`src/rtl/imem_loader.sv`:
```
// Byte-serial instruction memory loader: packs big-endian bytes into 32-bit words and writes them at sequential addresses.
// Optional running XOR checksum of accepted bytes is enabled by defining IMEM_LOADER_CHECKSUM_EN.
module imem_loader #(
  parameter int DEPTH  = 16,
  parameter int ADDR_W = 4
) (
  input  logic              clk,
  input  logic              rst_n,
  input  logic              start,
  input  logic [7:0]        in_byte,
  input  logic              in_valid,
  input  logic              in_last,
  output logic              in_ready,
  output logic              wr_en,
  output logic [ADDR_W-1:0] wr_addr,
  output logic [31:0]       wr_data,
  output logic              busy,
  output logic              done,
  output logic              cpu_stall,
  output logic [ADDR_W:0]   word_count,
  output logic [7:0]        checksum,
  output logic [1:0]        fsm_state
);

  typedef enum logic [1:0] {S_IDLE, S_LOAD, S_WRITE, S_DONE} state_t;

  localparam logic [ADDR_W:0] LAST_CNT = (ADDR_W+1)'(DEPTH - 1);

  state_t              state, state_nx;
  logic [1:0]          idx;
  logic [31:0]         asm_q;
  logic [31:0]         word_nx;
  logic [4:0]          shamt;
  logic [ADDR_W-1:0]   addr_q;
  logic                last_q;
  logic                accept;
  logic                restart;

  // Handshake: a byte transfers on a rising edge where in_valid and in_ready are both high;
  // in_ready depends only on state, never on in_valid.
  always_comb begin
    in_ready = (state == S_LOAD);
    accept   = in_valid && in_ready;
    restart  = start && ((state == S_IDLE) || (state == S_DONE));
    shamt    = {2'd3 - idx, 3'b000};
    word_nx  = asm_q | ({24'h0, in_byte} << shamt);
    wr_en    = (state == S_WRITE);
    busy     = (state == S_LOAD) || (state == S_WRITE);
    done     = (state == S_DONE);
    cpu_stall = busy;
    fsm_state = state;
  end

  always_comb begin
    state_nx = state;
    case (state)
      S_IDLE:  if (start) state_nx = S_LOAD;
      S_LOAD:  if (accept && ((idx == 2'd3) || in_last)) state_nx = S_WRITE;
      S_WRITE: state_nx = (last_q || (word_count == LAST_CNT)) ? S_DONE : S_LOAD;
      S_DONE:  if (start) state_nx = S_LOAD;
      default: state_nx = S_IDLE;
    endcase
  end

  always_ff @(posedge clk) begin
    if (!rst_n) begin
      state      <= S_IDLE;
      idx        <= '0;
      asm_q      <= '0;
      addr_q     <= '0;
      last_q     <= 1'b0;
      wr_addr    <= '0;
      wr_data    <= '0;
      word_count <= '0;
    end else begin
      state <= state_nx;
      if (restart) begin
        idx        <= '0;
        asm_q      <= '0;
        addr_q     <= '0;
        last_q     <= 1'b0;
        word_count <= '0;
      end
      if (accept) begin
        // The word-closing byte goes straight to the write port; the assembly register restarts empty.
        if ((idx == 2'd3) || in_last) begin
          wr_data <= word_nx;
          wr_addr <= addr_q;
          asm_q   <= '0;
          last_q  <= in_last;
        end else begin
          asm_q <= word_nx;
          idx   <= idx + 2'd1;
        end
      end
      if (state == S_WRITE) begin
        word_count <= word_count + 1'b1;
        addr_q     <= addr_q + 1'b1;
        idx        <= '0;
      end
    end
  end

`ifdef IMEM_LOADER_CHECKSUM_EN
  logic [7:0] cs_q;
  always_ff @(posedge clk) begin
    if (!rst_n)       cs_q <= '0;
    else if (restart) cs_q <= '0;
    else if (accept)  cs_q <= cs_q ^ in_byte;
  end
  assign checksum = cs_q;
`else
  assign checksum = 8'h00;
`endif

endmodule

```
`config.mk`:
```
export PLATFORM = asap7
export DESIGN_NAME = imem_loader
export DESIGN_NICKNAME = d
export VERILOG_FILES = /design/src/rtl/imem_loader.sv
export SDC_FILE = /design/constraint.sdc
export NUM_CORES = 1
export LEC_CHECK = 0
export BUFFER_PORTS_ARGS = -buffer_cell BUFx4_ASAP7_75t_R
export CAP_MARGIN = 20
export CORE_MARGIN = 1.5
export CORE_UTILIZATION = 55
export CORNER = TC
export CTS_CLUSTER_DIAMETER = 25
export DETAILED_ROUTE_END_ITERATION = 16
export GPL_ROUTABILITY_DRIVEN = 0
export PLACE_DENSITY_LB_ADDON = 0.2
export SLEW_MARGIN = 20
export SYNTH_ARGS = -nofsm -noshare
export SYNTH_HDL_FRONTEND = slang
export SYNTH_SLANG_ARGS = --single-unit
```
`constraint.sdc`:
```
# times in ps, capacitances in fF
create_clock -name clk -period 480 [get_ports clk]
set_input_delay 48 -clock clk [delete_from_list [all_inputs] [get_ports clk]]
set_output_delay 48 -clock clk [all_outputs]
set_load 1 [all_outputs]
```
==> summary.md, run 1 <==
| Metric | Value |
|---|---|
| Die ar. | `164 µm²` |
| Power share of the clock group | `0.355` |
| Site Rows | `35` |
| H-tree levels | `3` |
| # hold bufs at CTS | `0` |
| DRT iter0 DRCs | `126` |
| Simple-gate share of the synthesized area | `0.101` |
| Initial core utilization | `0.570` |
| Detail Route M4 WL | `90 µm` |
| Compound-Gate Fraction of Synth Area | `0.307` |
| M2 usage | `0.167` |
| Register bit total from synthesis | `slightly above 80` |
| Leakage | `60.3 nW` |
| Synth top area share | `0.454` |
| Total I/O pin count | `~70` |
| Grt M4 use | `0.0290` |
| Maxcap violations | `0` |
| Max Clk Rate | `2860 MHz` |
| Die Ht | `12.8 µm` |
| Via count | `3772` |
| Yosys top cell by area | `DFFHQNx1` |
| Setup crit start | `fsm_state[1]` |
| Antenna cells | `0` |
| GR Util M3 | `0.150` |
| All-Layer GR Usage | `0.0760` |
| Gr busiest metal | `M2` |
| Final core occ | `0.650` |
| Synth top cells by count | `INVx1 (83), DFFHQNx1 (82), AO21x1 (72), OA211x2 (42)` |
| Worst-path clk slew | `39 ps` |
| P_int | `0.304 mW` |
| Post-cts sizing count | `0` |
| Area delta synth->final | `14.0%` |
| Register area share after synthesis | `0.454` |
| Arrival time worst endpoint | `302 ps` |
| # DRC | `0` |
| Post-synthesis adder-cell area fraction | `0.00249` |
| TritonCTS Buffers | `9` |
| IO buf count | `60` |
| DR pass1 iterations | `4` |
| CP endpoint kind | `primary output` |
| Seq pwr share | `0.524` |
| Fin nets | `~480` |
| Hold Crit Start | `in_last` |
| Data required, critical path | `~430 ps` |
| Die X | `12.8 µm` |
| Syn Std Cell Area | `52.7 µm²` |
| Pwr dens | `6660 mW/mm²` |
| WL final | `1000 µm` |
| FFs w/ async S/R, synth | `0` |
| Most common cell in the netlist | `INVx1` |
| Drt wl/cell | `between 1.5 and 2 µm` |
| Sink Count | `82` |
| Clock latency on the worst-skew pair | `67 ps` |
| Core Area | `92.4 µm²` |
| CTS root buf | `BUFx2` |
| Outcome | `complete, no violations` |
| Peak supply drop | `approximately 2000 µV` |
| WL M2 | `between 300 and 400 µm` |
| Crit path capture | `wr_en` |
| Final Hold Viols | `0` |
| Ratio of cells with drive above 1 in the final layout | `0.328` |
| Reg-to-reg setup timing slack | `approximately 150 ps` |
| Reg2Reg Depth | `5` |
| Final setup fails | `0` |
| Post-CTS setup buffer count | `0` |
| Mapped Cells | `420` |
| Largest family of logic cells by synthesized area | `compound AO/OA/AOI/OAI gates` |
| NetSw | `0.0963 mW` |
| Worst hold margin | `9.02 ps` |
| Min Tclk post-route | `350 ps` |
| Relative slew margins | `0.516` |
| Synth unique cells | `31` |
| Sw Share | `0.241` |
| Ranking of synthesized cells by area | `DFFHQNx1 (45%), AO21x1 (12%), OA211x2 (9.3%), INVx1 (6.9%), AO32x1 (5.1%)` |
| Fillers | `504` |
| Period utilization | `0.729` |
| Mapped Avg Cell Area | `0.125 µm²` |
| Largest net degree at the start of global routing | `81` |
| RSZ-0062 raised after global routing | `false` |
| Via/cell ratio | `7.02` |
| Clk_skew | `slightly below 7 ps` |
| First-pass GRT wire length | `1640 µm` |
| Power share of the combinational group | `0.121` |
| Antenna-violating nets left | `0` |
| Tightest Hold Check Type | `in2reg` |
| Hpwl dp | `698 µm` |
| Syn. warnings | `1` |
| Total negative setup slack | `0 ps` |
| Synth Flop Type | `DFFHQNx1` |
| Crit Path Class | `reg2out` |
| CP Max Fanout | `11` |
| Pins Over Slew Limit | `0` |
| Total gr overflow | `0` |
| CTS tree | `done` |
| M3 WL post-DR | `490 µm` |
| Post-synthesis xor/xnor area fraction | `0.00304` |
| Crit start category | `flop` |
| R2R Path Start | `idx[0]` |
| Max Buffers Root-to-Sink | `2` |
| Worst r2r dst | `wr_data[27]` |
| Vias in the first global route | `3548` |
| Worst-margin pin slew | `155 ps` |
-- routing by layer --
| layer | part of all wire | vias up |
|---|---|---|
| M6 | 0 | 0 |
| M2 | 0.38 | 2020 |
| M1 | - | 1496 |
| M7 | 0 | - |
| M5 | 0.038 | 0 |
| M4 | 0.090 | 45 |
| M3 | 0.49 | 211 |
-- how the worst min path moves through the flow --
stage | end | slack (ps) | cells after the start
after global routing | last_q | 4 | 2
after global placement | asm_q[12] | 53 | 1
after CTS | last_q | 8 | 2
after detailed placement | asm_q[22] | 54 | 1
after floorplan | asm_q[22] | 52 | 1
final | last_q | 9 | 2
-- cell usage in the layout, fill, tap and decap left out, types with 2 or more instances in the layout --
cell type	count
INVx1	83
DFFHQNx1	82
AO21x1	72
BUFx4	60
OA211x2	42
AO32x1	23
AND2x2	19
NOR2x1	10
BUFx2	10
AND3x1	8
TIELOx1	8
OA21x2	6
NAND2x1	5
AOI21x1	5
OAI21x1	5
OR5x1	3
OR2x2	3
OR3x1	3
INVx2	2
OR4x1	2
AOI211x1	2
BUFx24	2
INVx3	2
-- area by class of cell --
cell class                      count  area (µm²)  share of cell area
Multi-Input combinational cell    215        21.8               0.362
Clock inverter                      2       0.146             0.00243
Timing Repair Buffer               61        6.21               0.103
Tie cell                            8       0.350             0.00583
Clock buffer                       13        1.81              0.0301
Tap cell                           70        2.04              0.0340
Inverter                           86        3.83              0.0638
Sequential cell                    82        23.9               0.398
-- power by group through the flow --
stage | sequential, mW | combinational, mW | clock, mW
2_1_floorplan | 0.218 | 0.0386 | 0
3_3_place_gp | 0.219 | 0.0481 | 0
3_5_place_dp | 0.219 | 0.0484 | 0
4_1_cts | 0.210 | 0.0486 | 0.143
5_1_grt | 0.210 | 0.0511 | 0.149
6_report | 0.210 | 0.0485 | 0.142
-- critical path, cell delays in order (launching register included) --
cell	delay, ps
DFFHQNx1	100
INVx2	30
NAND2x1	38
INVx2	31
BUFx4	36
-- state kept, by name (all words and copies together) (netlist names) --
| signal | flops |
|---|---|
| last_q | 1 |
| wr_data | 32 |
| word_count | 5 |
| fsm_state | 2 |
| wr_addr | 4 |
| idx | 2 |
| asm_q | 32 |
| addr_q | 4 |
-- kinds of logic after synthesis --
logic type	count (synthesis)
flip-flops	82
AO/OA/AOI/OAI	156
adder cells (fa/ha/maj)	1
XOR/XNOR	1
other	1
buffers and inverters	122
AND/OR/NAND/NOR	57
-- through the flow --
step	cell area, µm²	std cells	total power [mW]	setup slack, ps
floorplan	53.0	427	0.257	236
global placement	58.1	522	0.267	155
detailed placement	58.1	522	0.268	149
CTS	60.1	537	0.401	129
global route	60.1	537	0.410	112
finish	60.1	537	0.400	130
No activity file was read; power rests on OpenSTA's default activity.
==> run 2, diff against run 1 <==
--- a/config.mk
+++ b/config.mk
@@ -8,7 +8,7 @@
 export BUFFER_PORTS_ARGS = -buffer_cell BUFx4_ASAP7_75t_R
 export CAP_MARGIN = 20
 export CORE_MARGIN = 1.5
-export CORE_UTILIZATION = 55
+export CORE_UTILIZATION = 51
 export CORNER = TC
 export CTS_CLUSTER_DIAMETER = 25
 export DETAILED_ROUTE_END_ITERATION = 16
==> constraint.sdc (replaced) <==
# times in ps, capacitances in fF
create_clock -name clk -period 280 [get_ports clk]
set_input_delay 28 -clock clk [delete_from_list [all_inputs] [get_ports clk]]
set_output_delay 28 -clock clk [all_outputs]
set_load 1 [all_outputs]
==> run 2 against run 1 <==
Wire length grew 5.1%. Worst setup slack lost 120 ps. Register-to-register slack lost 140 ps. Clock skew shrank 0.13 ps. Hold slack lost 1.2 ps. Final cell count grew 3.5%. Combinational power grew 85%. Count of clock-buffer cells in the layout grew 2. Final area grew 1.7%. Utilization shrank 4.8 points. First-iteration DRC count grew 12%. Critical endpoint is now cpu_stall.
==> summary.md, run 2 (synthesis gave the netlist of run 1 again) <==
| Metric | Value |
|---|---|
| Max incr delay on CP | `66 ps (-33 ps)` |
| Design Area, Final | `61.1 µm² (+1.7%)` |
| Min Tclk post-route | `approximately 270 ps` |
| Sink Count | `82 (unchanged)` |
| Top flop regs | `asm_q x32, wr_data x32, word_count x5` |
| Largest net degree at the start of global routing | `80 (-1.2%)` |
| TritonCTS Buffers | `9 (unchanged)` |
| CP endpoint kind | `primary output` |
| Slowest cell on crit path | `DFFHQNx2` |
| Clock latency on the worst-skew pair | `65 ps (-2 ps)` |
| Total negative setup slack | `0 ps (unchanged)` |
| M3 WL post-DR | `494 µm (+0.82%)` |
| CTS tree | `done` |
| Die Ht | `13.2 µm (+2.9%)` |
| Die ar. | `173 µm² (+6.0%)` |
| Maxcap violations | `0 (unchanged)` |
| WL M2 | `421 µm (+9.4%)` |
| Worst-path clk slew | `35 ps (-4 ps)` |
| Placed Area | `59.2 µm² (+1.9%)` |
| Final setup fails | `0 (unchanged)` |
| Site Rows | `37 (+5.7%)` |
| Worst-margin pin slew | `117 ps (-37.5 ps)` |
| Worst hold margin | `7.79 ps (-1.23 ps)` |
| CP Max Fanout | `6 (-5)` |
| Initial core utilization | `0.520 (-0.0509)` |
| IO buf count | `60 (unchanged)` |
| Core Area | `101 µm² (+9.8%)` |
| Period utilization | `0.961` |
| Die X | `13.2 µm (+2.9%)` |
| First-pass GRT wire length | `1690 µm (+2.9%)` |
| Hold Crit Start | `in_last` |
| Relative slew margins | `0.633 (+0.117)` |
| Overall power | `0.632 mW (+58%)` |
| Crit Path Class | `reg2out` |
| RSZ-0062 raised after global routing | `false` |
| Hpwl dp | `779 µm (+12%)` |
| Final WS setup | `11.0 ps (-119 ps)` |
| Ratio of cells with drive above 1 in the final layout | `0.355 (+0.0271)` |
| Pins Over Slew Limit | `0 (unchanged)` |
| Final Hold Viols | `0 (unchanged)` |
| Peak supply drop | `3310 µV (+66%)` |
| Via/cell ratio | `6.91 (-1.6%)` |
| Buffers & Inverters on Critical Path | `3 (unchanged)` |
| Final core occ | `0.602 (-0.0483)` |
| Post-Layout Cell Count | `556 (+3.5%)` |
| Clk_skew | `6.76 ps (-0.127 ps)` |
| Antenna cells | `0 (unchanged)` |
| Total gr overflow | `0 (unchanged)` |
| Area delta synth->final | `15.9%` |
| Data required, critical path | `252 ps (-180 ps)` |
| Via count | `3843 (+1.9%)` |
| Arrival time worst endpoint | `241 ps (-61 ps)` |
| WL final | `1060 µm (+5.1%)` |
| CP Cell Sequence | `BUFx3 -> XNOR2x2 -> INVx1 -> BUFx4` |
| R2R Path Start | `fsm_state[0]` |
| Placed cells | `535 (+2.5%)` |
| DR pass1 iterations | `4 (unchanged)` |
| Max Buffers Root-to-Sink | `2 (unchanged)` |
| Vias in the first global route | `3436 (-3.2%)` |
| Total I/O pin count | `69 (unchanged)` |
| Max Clk Rate | `3720 MHz` |
| Pre-CTS WS | `18.6 ps (-131 ps)` |
| Leakage | `61.6 nW (+2.2%)` |
| Drt wl/cell | `1.90 µm (+1.5%)` |
| Antenna-violating nets left | `0 (unchanged)` |
| Fin nets | `490 (+2.9%)` |
| H-tree levels | `3 (unchanged)` |
| Most common cell after layout, fill and taps aside | `INVx1` |
| CTS root buf | `BUFx2` |
| Largest delay share family, worst path | `buffers and inverters` |
| All-Layer GR Usage | `0.0738 (-0.00220)` |
| DRT iter0 DRCs | `141 (+12%)` |
| Crit start category | `flop` |
| # DRC | `0 (unchanged)` |
| Setup crit start | `fsm_state[1]` |
| Detail Route M4 WL | `101 µm (+12%)` |
| Outcome | `complete, no violations` |
| Pwr dens | `10300 mW/mm² (+55%)` |
| Tightest Hold Check Type | `in2reg` |
| Most frequent cells in the layout | `INVx1 (83), DFFHQNx1 (80), AO21x1 (72)` |
==> run 2: cell types whose count changed in the layout (fill, tap and decap cells not counted) <==
cell,previous run,this run
DFFHQNx2,0,2
BUFx24,2,0
DFFHQNx1,82,80
NAND2x1,5,4
INVx3,2,1
BUFx2,10,15
BUFx6f,0,3
BUFx4f,0,2
NAND2x2,1,2
BUFx3,1,9
==> run 2: what timing repair did <==
item                       4_1_cts  5_1_grt
pin swaps                        0        1
setup endpoints to repair        1        1
gates resized for setup          3        0
setup buffers                    1        1
hold endpoints to repair         2        1
hold buffers                     2        1
==> run 2: area by class of cell <==
cell class	instances	area (µm²)
clock buffer	15	1.31
clock inverter	1	0.0729
fill	568	40.4
inverter	86	3.83
multi-input combinational	215	21.8
sequential	82	23.9
tap	74	2.16
tie	8	0.350
timing repair buffer	75	7.57
==> run 2: power by group <==
group	switching (mW)	leakage, nW	internal, mW
sequential	0.00329	18.2	0.356
combinational	0.0449	42.0	0.0449
clock	0.111	1.48	0.0717
==> run 2: worst paths after layout <==
kind	end	slack [ps]	cells after the start
max	cpu_stall	11	4
min	last_q	8	3
max reg2reg	asm_q[5]	14	4
min reg2reg	asm_q[12]	53	1
==> run 2: per-layer routing <==
| layer | share of wire | up-vias | track usage |
|---|---|---|---|
| M2 | 0.40 | 2043 | 0.174 |
| M7 | 0 | - | 0 |
| M3 | 0.47 | 227 | 0.139 |
| M4 | 0.096 | 48 | 0.0214 |
| M6 | 0 | 0 | 0 |
| M5 | 0.036 | 0 | 0.0271 |
| M1 | - | 1525 | - |
==> run 2: worst reg2reg max path: cells and delay by family, from the launching register on <==
family,cells,stage delay [ps]
AND/OR/NAND/NOR,1,44
AO/OA/AOI/OAI,2,108
flip-flops,1,85
buffers and inverters,1,22
==> run 3, diff against run 2 <==
--- a/config.mk
+++ b/config.mk
@@ -8,8 +8,9 @@
 export BUFFER_PORTS_ARGS = -buffer_cell BUFx4_ASAP7_75t_R
 export CAP_MARGIN = 20
 export CORE_MARGIN = 1.5
-export CORE_UTILIZATION = 51
+export CORE_UTILIZATION = 53
 export CORNER = TC
+export CTS_BUF_LIST = BUFx4_ASAP7_75t_R
 export CTS_CLUSTER_DIAMETER = 25
 export DETAILED_ROUTE_END_ITERATION = 16
 export GPL_ROUTABILITY_DRIVEN = 0
==> run 3 against run 2 <==
Clock power about the same. Wire length down 0.47%. Fmax up 0.75%. Sequential share of layout area up 0.065 points. Highest routed layer unchanged.
==> summary.md, run 3 (synthesis gave the netlist of run 1 again) <==
| Metric | Value |
|---|---|
| Outcome | `complete, no violations` |
| Total negative setup slack | `0 ps (unchanged)` |
| Worst-path clk slew | `25 ps (-9 ps)` |
| Antenna cells | `0 (unchanged)` |
| First-pass GRT wire length | `1660 µm (-1.5%)` |
| DR pass1 iterations | `4 (unchanged)` |
| Final Hold Viols | `0 (unchanged)` |
| CP endpoint kind | `primary output` |
| Die ar. | `168 µm² (-2.9%)` |
| Tightest Hold Check Type | `in2reg` |
| CP Max Fanout | `8 (+2)` |
| Pwr dens | `10300 mW/mm² (about the same)` |
| Vias in the first global route | `3434 (-0.058%)` |
| Drt wl/cell | `1.91 µm (+0.43%)` |
| Worst-margin pin slew | `112 ps (-5.72 ps)` |
| WL final | `1050 µm (-0.47%)` |
| Hpwl dp | `748 µm (-4.0%)` |
| All-Layer GR Usage | `0.0760 (+0.00216)` |
| Crit Path Class | `reg2out` |
| Most common cell after layout, fill and taps aside | `INVx1` |
| Ratio of cells with drive above 1 in the final layout | `0.347 (-0.00822)` |
| TritonCTS Buffers | `9 (unchanged)` |
| IO buf count | `60 (unchanged)` |
| # DRC | `0 (unchanged)` |
| Area delta synth->final | `15.6%` |
| Die X | `13.0 µm (-1.5%)` |
| Crit start category | `flop` |
| Die Ht | `13.0 µm (-1.5%)` |
| Final setup fails | `0 (unchanged)` |
| Fin nets | `489 (-0.20%)` |
| DRT iter0 DRCs | `123 (-13%)` |
| Period utilization | `0.953 (-0.00715)` |
| Clock latency on the worst-skew pair | `62 ps (-3 ps)` |
| CTS tree | `done` |
| Min Tclk post-route | `267 ps (-2.00 ps)` |
| Leakage | `61.9 nW (+0.39%)` |
| Max Buffers Root-to-Sink | `2 (unchanged)` |
| CP Cell Sequence | `BUFx6f -> INVx2 -> NAND2x2 -> INVx3 -> BUFx4` |
| Peak supply drop | `3690 µV (+12%)` |
| Data required, critical path | `252 ps (about the same)` |
| H-tree levels | `3 (unchanged)` |
| Site Rows | `36 (-2.7%)` |
| Arrival time worst endpoint | `239 ps (-2 ps)` |
| Slowest cell on crit path | `DFFHQNx1` |
| Via count | `3830 (-0.34%)` |
| Max incr delay on CP | `62 ps (-5 ps)` |
| Most frequent cells in the layout | `INVx1 (83), DFFHQNx1 (82), AO21x1 (72)` |
| Largest net degree at the start of global routing | `54 (-33%)` |
| Sink Count | `82 (unchanged)` |
| Relative slew margins | `0.651 (+0.0179)` |
| Max Clk Rate | `3750 MHz (+0.75%)` |
| Clk_skew | `4.16 ps (-2.60 ps)` |
| Total I/O pin count | `69 (unchanged)` |
| Fillers | `546 (-3.9%)` |
| Initial core utilization | `0.546 (+0.0260)` |
| Total gr overflow | `0 (unchanged)` |
| Pins Over Slew Limit | `0 (unchanged)` |
| CTS root buf | `BUFx4` |
| Final core occ | `0.630 (+0.0284)` |
| Top flop regs | `asm_q x32, wr_data x32, word_count x5` |
| RSZ-0062 raised after global routing | `false` |
| Core Area | `96.6 µm² (-4.8%)` |
| Maxcap violations | `0 (unchanged)` |
| Via/cell ratio | `6.95 (+0.57%)` |
| Antenna-violating nets left | `0 (unchanged)` |
run 3: per-layer routing:
layer  wire [µm]  vias to the layer above  GRT usage  share of wire
M6             0                        0          0              0
M7             0                        -          0              0
M2           409                     1992      0.178           0.39
M3           491                      263      0.146           0.47
M1             -                     1521          -              -
M5            34                        0     0.0242          0.032
M4           114                       54     0.0231           0.11
run 3: final cells by class:
class	count	area, µm²	share of cell area
clock inverters	4	0.262	0.00431
inverters	86	3.85	0.0632
flip-flops and latches	82	23.9	0.393
repair buffers	74	7.57	0.124
multi-input cells	215	21.8	0.358
clock buffers	10	1.02	0.0168
well taps	72	2.10	0.0345
tie cells	8	0.350	0.00575
run 3: metrics by stage:
stage / power, mW / cells / worst slack, ps / instance area (µm²) / hold WS (ps)
after floorplan: 0.440 / 427 / 36.3 / 53.0 / 38.4
after global placement: 0.463 / 532 / 30.0 / 59.0 / 54.0
after detailed placement: 0.463 / 532 / 25.6 / 59.0 / 53.7
after CTS: 0.632 / 549 / 3.36 / 60.6 / 7.65
after global routing: 0.645 / 551 / 3.71 / 60.9 / 8.51
final: 0.630 / 551 / 13.0 / 60.9 / 8.82
run 3: path summary, 6_finish.rpt:
| path | slack, ps | to | start | cells past startpoint |
|---|---|---|---|---|
| max | 13 | wr_en | fsm_state[1] | 5 |
| min reg2reg | 54 | asm_q[12] | asm_q[12] | 1 |
| min | 9 | addr_q[2] | start | 3 |
| max reg2reg | 17 | wr_data[13] | fsm_state[0] | 6 |
run 3: report_power, final:
| group | internal (mW) | switching (mW) | total, mW | leakage [nW] |
|---|---|---|---|---|
| combinational | 0.0445 | 0.0456 | 0.0901 | 42.4 |
| clock | 0.0687 | 0.111 | 0.180 | 1.45 |
| sequential | 0.357 | 0.00256 | 0.359 | 18.1 |
run 3: worst max-delay path: cells and delay by family (launching register included):
kind,cells,cell delay [ps]
DFF,1,62
buffers and inverters,4,89
and+or+nand+nor,1,23
run 3: repair_timing:
item	in CTS	in global routing
hold buffers	1	0
pin swaps	0	1
endpoints found under the hold margin	1	0
endpoints found under the setup margin	1	1
setup buffers	2	2
gates resized for setup	1	2
